<file path="config.mk">
export PLATFORM = asap7
export DESIGN_NAME = uart_receiver
export DESIGN_NICKNAME = d
export VERILOG_FILES = /design/src/rtl/uart_receiver.sv
export SDC_FILE = /design/constraint.sdc
export NUM_CORES = 1
export LEC_CHECK = 0
export BUFFER_PORTS_ARGS = -buffer_cell BUFx2_ASAP7_75t_R
export CORE_ASPECT_RATIO = 0.5
export CORE_UTILIZATION = 30
export CORNER = WC
export DETAILED_ROUTE_END_ITERATION = 10
export HOLD_SLACK_MARGIN = 2.0
export PLACE_DENSITY = 0.49
export SYNTH_ARGS = -nofsm -noshare
export SYNTH_HDL_FRONTEND = slang
export SYNTH_SLANG_ARGS = --single-unit
</file>
<file path="constraint.sdc">
# times in ps, capacitances in fF
create_clock -name clk -period 510 [get_ports clk]
set_input_delay 102 -clock clk [delete_from_list [all_inputs] [get_ports clk]]
set_output_delay 102 -clock clk [all_outputs]
set_load 1 [all_outputs]
</file>
<file path="src/rtl/uart_receiver.sv">
// uart_receiver: 8N1 UART receiver with 2-flop rx synchronizer, start-glitch rejection and framing-error detection.
// Define UART_RX_PARITY_EN for 8E1 framing with a parity_err output.
module uart_receiver #(
  parameter int CLKS_PER_BIT = 16
) (
  input  logic       clk,
  input  logic       rst,
  input  logic       rx,
  output logic [7:0] data,
  output logic       valid,
  output logic       frame_err,
  output logic       busy
`ifdef UART_RX_PARITY_EN
  ,
  output logic       parity_err
`endif
);
`ifdef UART_RX_PARITY_EN
  typedef enum logic [2:0] {IDLE, START, DATA, PARITY, STOP} state_t;
`else
  typedef enum logic [1:0] {IDLE, START, DATA, STOP} state_t;
`endif
  localparam logic [15:0] HALF_M1 = 16'(CLKS_PER_BIT / 2 - 1);
  localparam logic [15:0] FULL_M1 = 16'(CLKS_PER_BIT - 1);
  state_t      state_q, state_d;
  logic [15:0] cnt_q, cnt_d;
  logic [2:0]  bit_q, bit_d;
  logic [7:0]  shift_q, shift_d;
  logic [7:0]  data_q, data_d;
  logic        valid_q, valid_d;
  logic        fe_q, fe_d;
  logic        brk_q, brk_d;
  logic        rx_meta_q, rx_s_q;
`ifdef UART_RX_PARITY_EN
  logic        par_q, par_d;
  logic        perr_q, perr_d;
`endif
  always_ff @(posedge clk or negedge rst) begin
    if (!rst) begin
      rx_meta_q <= 1'b1;
      rx_s_q    <= 1'b1;
      state_q   <= IDLE;
      cnt_q     <= '0;
      bit_q     <= '0;
      shift_q   <= '0;
      data_q    <= '0;
      valid_q   <= 1'b0;
      fe_q      <= 1'b0;
      brk_q     <= 1'b0;
`ifdef UART_RX_PARITY_EN
      par_q     <= 1'b0;
      perr_q    <= 1'b0;
`endif
    end else begin
      rx_meta_q <= rx;
      rx_s_q    <= rx_meta_q;
      state_q   <= state_d;
      cnt_q     <= cnt_d;
      bit_q     <= bit_d;
      shift_q   <= shift_d;
      data_q    <= data_d;
      valid_q   <= valid_d;
      fe_q      <= fe_d;
      brk_q     <= brk_d;
`ifdef UART_RX_PARITY_EN
      par_q     <= par_d;
      perr_q    <= perr_d;
`endif
    end
  end
  always_comb begin
    state_d = state_q;
    cnt_d   = cnt_q + 16'd1;
    bit_d   = bit_q;
    shift_d = shift_q;
    data_d  = data_q;
    valid_d = 1'b0;
    fe_d    = 1'b0;
    brk_d   = brk_q;
`ifdef UART_RX_PARITY_EN
    par_d   = par_q;
    perr_d  = 1'b0;
`endif
    case (state_q)
      IDLE: begin
        cnt_d = '0;
        bit_d = '0;
        if (!rx_s_q) state_d = START;
      end
      START: if (cnt_q == HALF_M1) begin
        cnt_d   = '0;
        state_d = rx_s_q ? IDLE : DATA;
      end
      DATA: if (cnt_q == FULL_M1) begin
        cnt_d   = '0;
        shift_d = {rx_s_q, shift_q[7:1]};
        bit_d   = (bit_q == 3'd7) ? bit_q : bit_q + 3'd1;
`ifdef UART_RX_PARITY_EN
        if (bit_q == 3'd7) state_d = PARITY;
`else
        if (bit_q == 3'd7) state_d = STOP;
`endif
      end
`ifdef UART_RX_PARITY_EN
      PARITY: if (cnt_q == FULL_M1) begin
        cnt_d   = '0;
        par_d   = rx_s_q;
        state_d = STOP;
      end
`endif
      STOP: begin
        // After a low stop bit, hold here until the line recovers so a break cannot look like a start bit.
        if (brk_q) begin
          cnt_d = '0;
          if (rx_s_q) begin
            brk_d   = 1'b0;
            state_d = IDLE;
          end
        end else if (cnt_q == FULL_M1) begin
          cnt_d = '0;
          if (rx_s_q) begin
            data_d  = shift_q;
            valid_d = 1'b1;
            state_d = IDLE;
`ifdef UART_RX_PARITY_EN
            perr_d  = ^{shift_q, par_q};
`endif
          end else begin
            fe_d  = 1'b1;
            brk_d = 1'b1;
          end
        end
      end
      default: state_d = IDLE;
    endcase
  end
  assign data      = data_q;
  assign valid     = valid_q;
  assign frame_err = fe_q;
  assign busy      = state_q != IDLE;
`ifdef UART_RX_PARITY_EN
  assign parity_err = perr_q;
`endif
endmodule
</file>
---- Yosys cells after proc, flatten, opt, wreduce, memory -nomap -nowiden ----
Cells that the tools add are included.
storage, ports and cells
  register bits ........................... 42
  bits of input ports ..................... 3
  output and inout bits ................... 11
operators by class
  reduce and logical (&&, ||, !) cells .... 7
  muxes and demuxes ....................... 25
  eq/ne operators ......................... 12
  bitwise operators ....................... 1
  add/subtract/negate cells ............... 2
operators with widths
  kind                                                               count
  16-bit one-hot mux with 4 select lines                             1
  16-bit two-way mux                                                 3
  16-bit by 1-bit adder with 16-bit output (second input constant)   1
  16-bit by 3-bit == test with 1-bit output (second input constant)  1
  16-bit by 4-bit == test with 1-bit output (second input constant)  1
  2-bit two-way mux                                                  8
  2-bit inequality test (second input constant)                      5
  1-bit two-way mux                                                  9
  2-bit one-hot mux with 4 select lines                              1
  3-bit two-way mux                                                  2
  3-bit one-hot mux with 2 select lines                              1
  5-bit AND reduction                                                1
  2-bit == test (second input constant)                              2
  4-bit AND reduction                                                1
  2-bit nonzero test                                                 2
  3-bit by 1-bit adder with 3-bit output (second input constant)     1
  3-bit == test (second input constant)                              1
  3-bit inequality test (second input constant)                      1
  3-bit AND reduction                                                1
  2-bit by 1-bit == test with 1-bit output (second input constant)   1
  2-bit zero test                                                    1
  2-bit AND reduction                                                1
  1-bit NOT                                                          1

---- Depth between registers and ports, before layout ----
Gate-level depths: netlist (run 1).
  word-level depth ........................ 4
  depth in mapped cells ................... 7
  mapped depth without buffers ............ 5

---- Worst setup path after synthesis (run 1) ----
No wires, ideal clock.
  kind .................................... reg-to-reg
  start ................................... reg cnt_q[3]
  end ..................................... reg cnt_q[15]
  slack ................................... 8.5 ps
  data arrival time ....................... 468.2 ps
  required time ........................... 476.6 ps
  stages on the path, launching flop included .. 6
  path buffers ............................ 0
  setup time .............................. 33.4 ps
  path through ............................ DFFASRHQNx1 -> OR5x2 -> OR5x2 -> OR5x1 -> XOR2x2 -> AND2x4
between the ends
  word-level cells in the longest chain between the ends .. 4
RTL lines
  what                                                                                                          RTL line     RTL
  from (decl)                                                                                                   26           logic [15:0] cnt_q, cnt_d;
  from (signal assigned)                                                                                        58           cnt_q <= cnt_d;
  16-bit by 1-bit adder with 16-bit output / 16-bit by 4-bit == test with 1-bit output (equally long branches)  73, 94, 119
  16-bit two-way mux                                                                                            94, 119
  16-bit two-way mux                                                                                            113          if (brk_q) begin
  16-bit one-hot mux with 4 select lines (*)                                                                    84           case (state_q)
  via cnt_d[15]                                                                                                 26
Mark *: on every way through the listed nets, which the timed path passes. The rest lies on a longest branch.
A chain may end at the register's enable or synchronous reset.

---- Final worst setup path (run 1) ----
  start ................................... reg cnt_q[0]
  end ..................................... reg cnt_q[14]
The elaborated chain is that of the path after synthesis.

==> impl_metrics.py, run 1 <==
metrics = {
    "layout": {
        "fill_cells": 473,
        "multiInputGateArea_um2": 12.0,
        "seq_area_um2": 15.9,
        "final_cell_mix": "42 x DFFASRHQNx1, 42 x TIEHIx1, 22 x BUFx2",
        "nets": 253,
        "drive_above_1_share": 0.272,
        "fin_area_um2": 34.7,
        "num_antenna_cells": 0,
        "area_growth_pct": 19.2,
        "finalCoreUtilization": 0.370,
    },
    "run": {
        "cap_violations": 0,
    },
    "floorplanning": {
        "dieArea_um2": 143,
        "die_h_um": 8.96,
        "core_area_um2": 93.7,
        "start_util": 0.311,
        "die_w_um": 15.9,
        "ioPinCount": 14,
        "num_rows": 25,
    },
    "synthesis": {
        "ys_warn_count": 1,
        "yosysSeqAreaShare": 0.547,
        "netlist_area_um2": 29.1,
        "synth_cells": 183,
        "synth_cell_types": 27,
        "ys_ff_latch": 42,
        "avgSynthCellArea_um2": 0.159,
    },
    "power": {
        "p_int_mw": 0.0950,
        "ir_drop_uv": 1270,
        "clock_power_share": 0.336,
        "p_switching_mw": 0.0540,
        "leakage_nw": 356,
        "power_density_nw_per_um2": 4310,
        "seqPwrFrac": 0.370,
        "power_frac_comb": 0.294,
        "switching_share": 0.362,
    },
    "placed_design": {
        "io_buffers": 13,
        "gp_congestion": 0.523,
        "placed_area_um2": 33.8,
        "dp_hpwl_um": 340,
    },
    "detailed_routing": {
        "vias": 1801,
        "wl_per_cell_um": 1.57,
        "viasPerCell": 6.00,
        "drt-total-wl_um": 471,
        "drt_iter0_drc": 6,
        "drt_first_pass_iters": 2,
        "ant_nets": 0,
        "drc": 0,
    },
    "clock_tree": {
        "clock_sinks": 42,
        "htree_levels": 2,
        "clockRootBuffer": "BUFx4",
        "cts_resized": 0,
        "clock_latency_ps": 82,
        "cts_setup_buffers": 0,
        "numCtsBuffers": 5,
        "path_clk_slew_ps": 33,
        "hold_buffers": 0,
        "tritoncts": "built",
        "clockBufferDepth": 2,
    },
    "timing": {
        "relSlewSlack": 0.562,
        "fmax_mhz": 2060,
        "setup_viol": 0,
        "period_share": 0.953,
        "rsz0062_at_grt": "no",
        "worst_slew_pin_slew_ps": 140,
        "clock-skew-final_ps": 5.77,
        "drv_slew": 0,
        "finalHoldViolCount": 0,
        "finalCriticalPeriod_ps": 486,
        "fin_tns_setup_ps": 0,
    },
    "setup_path": {
        "path_common_cell": "OR5x2",
        "cp_max_fo": 5,
        "crit_chain": "OR5x2 > OR5x2 > OR4x2 > XOR2x2 > AND2x4",
        "cp-end-kind": "flip-flop",
        "crit_arrival_ps": 539,
        "slowest_stage": "DFFASRHQNx1",
        "required_ps": 562,
        "max_stage_delay_ps": 121,
        "path_class": "reg -> reg",
        "start_kind": "flip-flop",
    },
    "grt": {
        "grt_pass1_vias": 1692,
        "grt-ovfl-total": 0,
        "grt_usage": 0.0447,
        "grt_pass1_wl_um": 782,
        "grt_start_max_net_pins": 30,
    },
    "worst_hold_path": {
        "hold_path_class": "in -> reg",
    },
    "outcome": {
        "status": "completed",
    },
}
[layer usage]
metal	GRT usage	wire [um]	part of all wire	vias to the layer above
M3	0.0831	224	0.48	58
M1	-	-	-	709
M7	0	0	0	-
M2	0.102	207	0.44	1021
M4	0.0183	27	0.057	13
M6	0	0	0	0
M5	0.0158	12	0.025	0
[metrics by stage]
step | cells | power (mW) | setup WS, ps | hold WS (ps)
floorplan | 224 | 0.0911 | 8.46 | 59.2
global placement | 293 | 0.101 | 32.0 | 68.8
detailed placement | 293 | 0.101 | 26.2 | 69.0
CTS | 300 | 0.151 | 22.0 | 16.5
global route | 300 | 0.156 | 15.0 | 13.5
finish | 300 | 0.149 | 23.7 | 18.6
[worst max-delay path, delay by kind of cell, from the launching register on]
kind | cells | cell delay [ps]
flops | 1 | 121
xor+xnor | 1 | 54
simple gates | 4 | 283
[registers in the layout (all words and copies together), names as in the netlist]
signal,cells
frame_err,1
rx_meta_q,1
data,8
bit_q,3
state_q,2
valid,1
shift_q,8
brk_q,1
rx_s_q,1
cnt_q,16
[cells by family (layout without fill, tap and decap cells)]
family                 count (synthesis)  in the layout  synth area share
buffers and inverters                 23             49            0.0396
flip-flops                            42             42             0.547
AO/OA/AOI/OAI                         31             31             0.125
other                                  1             42           0.00150
XOR/XNOR                               3              3            0.0165
AND/OR/NAND/NOR                       83             83             0.270
[cells in the mapped netlist, drive strengths merged]
library cell / instances / area, um2
AOI21: 19 / 2.22
OA21: 2 / 0.204
OR2: 5 / 0.496
AOI22: 2 / 0.292
NAND3: 1 / 0.160
BUF: 5 / 0.365
DFFASRHQN: 42 / 15.9
OAI21: 1 / 0.117
AO221: 1 / 0.146
XOR2: 3 / 0.481
OR4: 3 / 0.335
AND5: 1 / 0.117
TIEHI: 1 / 0.0437
INV: 18 / 0.787
NOR2: 4 / 0.350
AND2: 22 / 2.04
AND4: 7 / 0.714
AO211: 1 / 0.233
OR3: 6 / 0.525
AND3: 16 / 1.40
NAND2: 14 / 1.22
OR5: 4 / 0.496
AO21: 5 / 0.437
[power groups by stage]
stage / Clock (mW) / Sequential (mW) / Combinational, mW
2_1_floorplan: 0 / 0.0556 / 0.0355
3_3_place_gp: 0 / 0.0568 / 0.0438
3_5_place_dp: 0 / 0.0567 / 0.0440
4_1_cts: 0.0517 / 0.0553 / 0.0442
5_1_grt: 0.0539 / 0.0556 / 0.0465
6_report: 0.0502 / 0.0553 / 0.0439
[worst paths after layout]
path / from / to / slack [ps] / cells after the start
setup / recovery: cnt_q[0]$_DFF_PN0_ / cnt_q[14]$_DFF_PN0_ / 24 / 5
hold / removal: rx / rx_meta_q$_DFF_PN1_ / 19 / 1
setup reg to reg: cnt_q[0]$_DFF_PN0_ / cnt_q[14]$_DFF_PN0_ / 24 / 5
hold reg to reg: rx_meta_q$_DFF_PN1_ / rx_s_q$_DFF_PN1_ / 68 / 1
max in group asynchronous: rst / data[4]$_DFFE_PN0P_ / 351 / 2
min in group asynchronous: rst / cnt_q[8]$_DFF_PN0_ / 25 / 1
[area by class of cell]
class                      count  area share
sequential                    42       0.459
timing repair buffer          24      0.0513
inverter                      18      0.0227
clock buffer                   7      0.0265
tie                           42      0.0530
tap                           50      0.0420
multi-input combinational    117       0.346
Power figures use the tool's default switching activity.
==> run 2: changes to the inputs <==
--- a/config.mk
+++ b/config.mk
@@ -11,7 +11,7 @@
 export CORNER = WC
 export DETAILED_ROUTE_END_ITERATION = 10
 export HOLD_SLACK_MARGIN = 2.0
-export PLACE_DENSITY = 0.49
+export PLACE_DENSITY_LB_ADDON = 0.3
 export SYNTH_ARGS = -nofsm -noshare
 export SYNTH_HDL_FRONTEND = slang
 export SYNTH_SLANG_ARGS = --single-unit
==> impl_metrics.py, run 2 (synthesis gave the netlist of run 1 again) <==
metrics = {
    "outcome": {
        "status": "completed",
    },
    "run": {
        "cap_violations": 0,
    },
    "detailed_routing": {
        "drt_iter0_drc": 45,
        "m4_length_um": 31,
        "wl_per_cell_um": 1.58,
        "vias": 1863,
        "wl_m3_um": 237,
        "drc": 0,
        "viasPerCell": 6.25,
        "drt-total-wl_um": 471,
        "wl_m2_um": 188,
        "drt_first_pass_iters": 2,
        "ant_nets": 0,
    },
    "power": {
        "power_mw": 0.143,
        "ir_drop_uv": 1310,
        "leakage_nw": 348,
        "power_density_nw_per_um2": 4160,
    },
    "timing": {
        "finalCriticalPeriod_ps": 495,
        "rsz0062_at_grt": "no",
        "period_share": 0.970,
        "fmax_mhz": 2020,
        "finalHoldViolCount": 0,
        "drv_slew": 0,
        "worst_hold_slack_ps": 19.7,
        "fin_ws_ps": 15.1,
        "clock-skew-final_ps": 5.99,
        "relSlewSlack": 0.350,
        "setup_viol": 0,
        "worst_slew_pin_slew_ps": 208,
        "fin_tns_setup_ps": 0,
    },
    "placed_design": {
        "place_ws_ps": 22.2,
        "dp_hpwl_um": 339,
        "placed_area_um2": 33.6,
        "gp_congestion": 0.512,
        "io_buffers": 13,
        "dp.cells": 291,
    },
    "worst_hold_path": {
        "hold_path_class": "in -> reg",
    },
    "setup_path": {
        "required_ps": 563,
        "cp-end-kind": "flip-flop",
        "crit_arrival_ps": 548,
        "cp_max_fo": 6,
        "path_class": "reg -> reg",
        "start_kind": "flip-flop",
    },
    "grt": {
        "grt-ovfl-total": 0,
        "grt_pass1_vias": 1755,
        "grt_usage": 0.0449,
        "grt_pass1_wl_um": 805,
        "grt_start_max_net_pins": 31,
    },
    "clock_tree": {
        "cts_setup_buffers": 0,
        "clock_sinks": 42,
        "clock_latency_ps": 81,
        "clockBufferDepth": 2,
        "cts_resized": 0,
        "clockRootBuffer": "BUFx4",
        "hold_buffers": 0,
        "numCtsBuffers": 5,
        "path_clk_slew_ps": 36,
        "htree_levels": 2,
        "tritoncts": "built",
    },
    "layout": {
        "instances_no_fill": 298,
        "area_growth_pct": 18.1,
        "seq_area_um2": 15.9,
        "finalCoreUtilization": 0.367,
        "multiInputGateArea_um2": 12.0,
        "largest_reg_flops": 16,
        "num_antenna_cells": 0,
        "regMostFlops": "cnt_q",
        "nets": 251,
        "fin_area_um2": 34.4,
        "drive_above_1_share": 0.266,
        "fill_cells": 449,
        "final_cell_mix": "42 x DFFASRHQNx1, 42 x TIEHIx1, 21 x BUFx2",
    },
    "floorplanning": {
        "start_util": 0.311,
        "ioPinCount": 14,
        "die_w_um": 15.9,
        "dieArea_um2": 143,
        "die_h_um": 8.96,
        "num_rows": 25,
        "core_area_um2": 93.7,
    },
}
[run 2: cell count changes in the layout (fill, tap and decap cells not counted)]
cell	before	now
BUFx10	2	0
BUFx2	22	21
BUFx3	2	1
BUFx8	0	1
INVx3	0	1
[run 2: report_power, final]
part	internal [mW]	switching [mW]
clock	0.0197	0.0233
sequential	0.0511	0.00324
combinational	0.0178	0.0276
total	0.0886	0.0542
[run 2: worst paths after layout]
check / start / end / slack, ps / depth (start not counted)
worst max-delay path: cnt_q[4]$_DFF_PN0_ / cnt_q[15]$_DFF_PN0_ / 15 / 5
worst min-delay path: rx / rx_meta_q$_DFF_PN1_ / 20 / 1
worst max register to register: cnt_q[4]$_DFF_PN0_ / cnt_q[15]$_DFF_PN0_ / 15 / 5
worst min register to register: rx_meta_q$_DFF_PN1_ / rx_s_q$_DFF_PN1_ / 68 / 1
max in group asynchronous: rst / data[4]$_DFFE_PN0P_ / 326 / 2
min in group asynchronous: rst / cnt_q[7]$_DFF_PN0_ / 20 / 1
[run 2: cell type report]
class / instances / share of cell area
tie: 42 / 0.0535
multi-input combinational: 117 / 0.349
clock inverter: 1 / 0.00212
sequential: 42 / 0.463
inverter: 18 / 0.0229
tap: 50 / 0.0424
clock buffer: 6 / 0.0199
timing repair buffer: 22 / 0.0471
[run 2: critical path, stage by stage (launching register included)]
cell and delay [ps]:
DFFASRHQNx1 107, OR5x2 93, OR5x2 104, OR5x1 82, XOR2x2 55, AND2x4 27
[run 2: per-layer routing]
metal / GRT usage / vias up / share of wire
M1: - / 705 / -
M4: 0.0169 / 11 / 0.066
M7: 0 / - / 0
M6: 0 / 0 / 0
M3: 0.0896 / 61 / 0.50
M2: 0.0966 / 1086 / 0.40
M5: 0.0161 / 0 / 0.028
==> run 3: changes to the inputs <==
--- a/config.mk
+++ b/config.mk
@@ -6,9 +6,11 @@
 export NUM_CORES = 1
 export LEC_CHECK = 0
 export BUFFER_PORTS_ARGS = -buffer_cell BUFx2_ASAP7_75t_R
+export CAP_MARGIN = 10
 export CORE_ASPECT_RATIO = 0.5
 export CORE_UTILIZATION = 30
 export CORNER = WC
+export CTS_BUF_LIST = BUFx16f_ASAP7_75t_R
 export DETAILED_ROUTE_END_ITERATION = 10
 export HOLD_SLACK_MARGIN = 2.0
 export PLACE_DENSITY_LB_ADDON = 0.3
==> impl_metrics.py, run 3 (synthesis gave the netlist of run 1 again) <==
metrics = {
    "timing": {
        "relSlewSlack": 0.361,
        "finalHoldViolCount": 0,
        "fmax_mhz": 2040,
        "finalCriticalPeriod_ps": 490,
        "period_share": 0.962,
        "clock-skew-final_ps": 3.28,
        "worst_hold_slack_ps": 49.7,
        "setup_viol": 0,
        "rsz0062_at_grt": "no",
        "drv_slew": 0,
        "worst_slew_pin_slew_ps": 204,
        "fin_tns_setup_ps": 0,
        "fin_ws_ps": 19.6,
    },
    "power": {
        "power_mw": 0.184,
        "power_density_nw_per_um2": 5200,
        "ir_drop_uv": 1860,
        "leakage_nw": 372,
    },
    "setup_path": {
        "required_ps": 534,
        "regToRegSetupSlack_ps": 20,
        "start_kind": "flip-flop",
        "cp_max_fo": 6,
        "cp-end-kind": "flip-flop",
        "crit_arrival_ps": 515,
        "path_class": "reg -> reg",
    },
    "clock_tree": {
        "numCtsBuffers": 5,
        "path_clk_slew_ps": 16,
        "clockBufferDepth": 2,
        "hold_buffers": 0,
        "clock_sinks": 42,
        "cts_setup_buffers": 0,
        "tritoncts": "built",
        "clockRootBuffer": "BUFx16f",
        "htree_levels": 2,
        "cts_resized": 0,
        "clock_latency_ps": 56,
    },
    "floorplanning": {
        "start_util": 0.311,
        "core_area_um2": 93.7,
        "ioPinCount": 14,
        "dieArea_um2": 143,
        "die_h_um": 8.96,
        "num_rows": 25,
        "die_w_um": 15.9,
    },
    "layout": {
        "regMostFlops": "cnt_q",
        "area_growth_pct": 21.4,
        "final_cell_mix": "42 x DFFASRHQNx1, 42 x TIEHIx1, 21 x BUFx2",
        "fill_cells": 445,
        "num_antenna_cells": 0,
        "drive_above_1_share": 0.266,
        "largest_reg_flops": 16,
        "nets": 251,
    },
    "grt": {
        "grt_usage": 0.0461,
        "grt_pass1_wl_um": 808,
        "grt_pass1_vias": 1750,
        "grt-ovfl-total": 0,
        "grt_start_max_net_pins": 31,
    },
    "placed_design": {
        "io_buffers": 13,
        "gp_congestion": 0.512,
        "place_ws_ps": 22.2,
        "dp_hpwl_um": 339,
    },
    "detailed_routing": {
        "drt_first_pass_iters": 2,
        "drt_iter0_drc": 47,
        "ant_nets": 0,
        "wl_per_cell_um": 1.58,
        "drt-total-wl_um": 472,
        "drc": 0,
        "viasPerCell": 6.19,
        "vias": 1844,
    },
    "worst_hold_path": {
        "hold_path_class": "in -> reg",
    },
    "outcome": {
        "status": "completed",
    },
    "run": {
        "cap_violations": 0,
    },
}
[run 3: routing by layer]
| layer | GRT usage | vias up | wire [um] | part of all wire |
|---|---|---|---|---|
| M2 | 0.0961 | 1067 | 185 | 0.39 |
| M5 | 0.0234 | 0 | 17 | 0.036 |
| M4 | 0.0177 | 12 | 34 | 0.072 |
| M7 | 0 | - | 0 | 0 |
| M3 | 0.0891 | 60 | 234 | 0.50 |
| M1 | - | 705 | - | - |
| M6 | 0 | 0 | 0 | 0 |
[run 3: worst max-delay path, stage by stage, from the launching register on]
cell and delay, ps:
DFFASRHQNx1 99, OR5x2 92, OR5x2 104, OR5x1 81
XOR2x2 55, AND2x4 27
[run 3: per-stage QoR]
step | area, um2 | cells | utilization
after floorplan | 30.9 | 224 | -
after global placement | 33.6 | 291 | 0.359
after detailed placement | 33.6 | 291 | 0.359
after CTS | 35.3 | 298 | 0.377
after global routing | 35.3 | 298 | 0.377
final | 35.3 | 298 | 0.377
[run 3: area by class of cell]
class / instances / area, um2 / share of cell area
tap: 50 / 1.46 / 0.0413
inverter: 18 / 0.787 / 0.0223
clock buffer: 5 / 1.60 / 0.0454
tie: 42 / 1.84 / 0.0520
multi-input combinational: 117 / 12.0 / 0.339
sequential: 42 / 15.9 / 0.450
clock inverter: 2 / 0.131 / 0.00371
timing repair buffer: 22 / 1.62 / 0.0458
[run 3: power by group]
part           switching [mW]  internal [mW]
combinational          0.0275         0.0178
clock                  0.0294         0.0538
sequential            0.00323         0.0517
[run 3: final timing paths]
path | end | cells after the start | startpoint
worst min-delay path | rx_meta_q$_DFF_PN1_ | 1 | rx
worst max-delay path | cnt_q[15]$_DFF_PN0_ | 5 | cnt_q[4]$_DFF_PN0_
worst max register to register | cnt_q[15]$_DFF_PN0_ | 5 | cnt_q[4]$_DFF_PN0_
min in group asynchronous | cnt_q[7]$_DFF_PN0_ | 1 | rst
max in group asynchronous | data[4]$_DFFE_PN0P_ | 2 | rst
worst min register to register | rx_s_q$_DFF_PN1_ | 1 | rx_meta_q$_DFF_PN1_
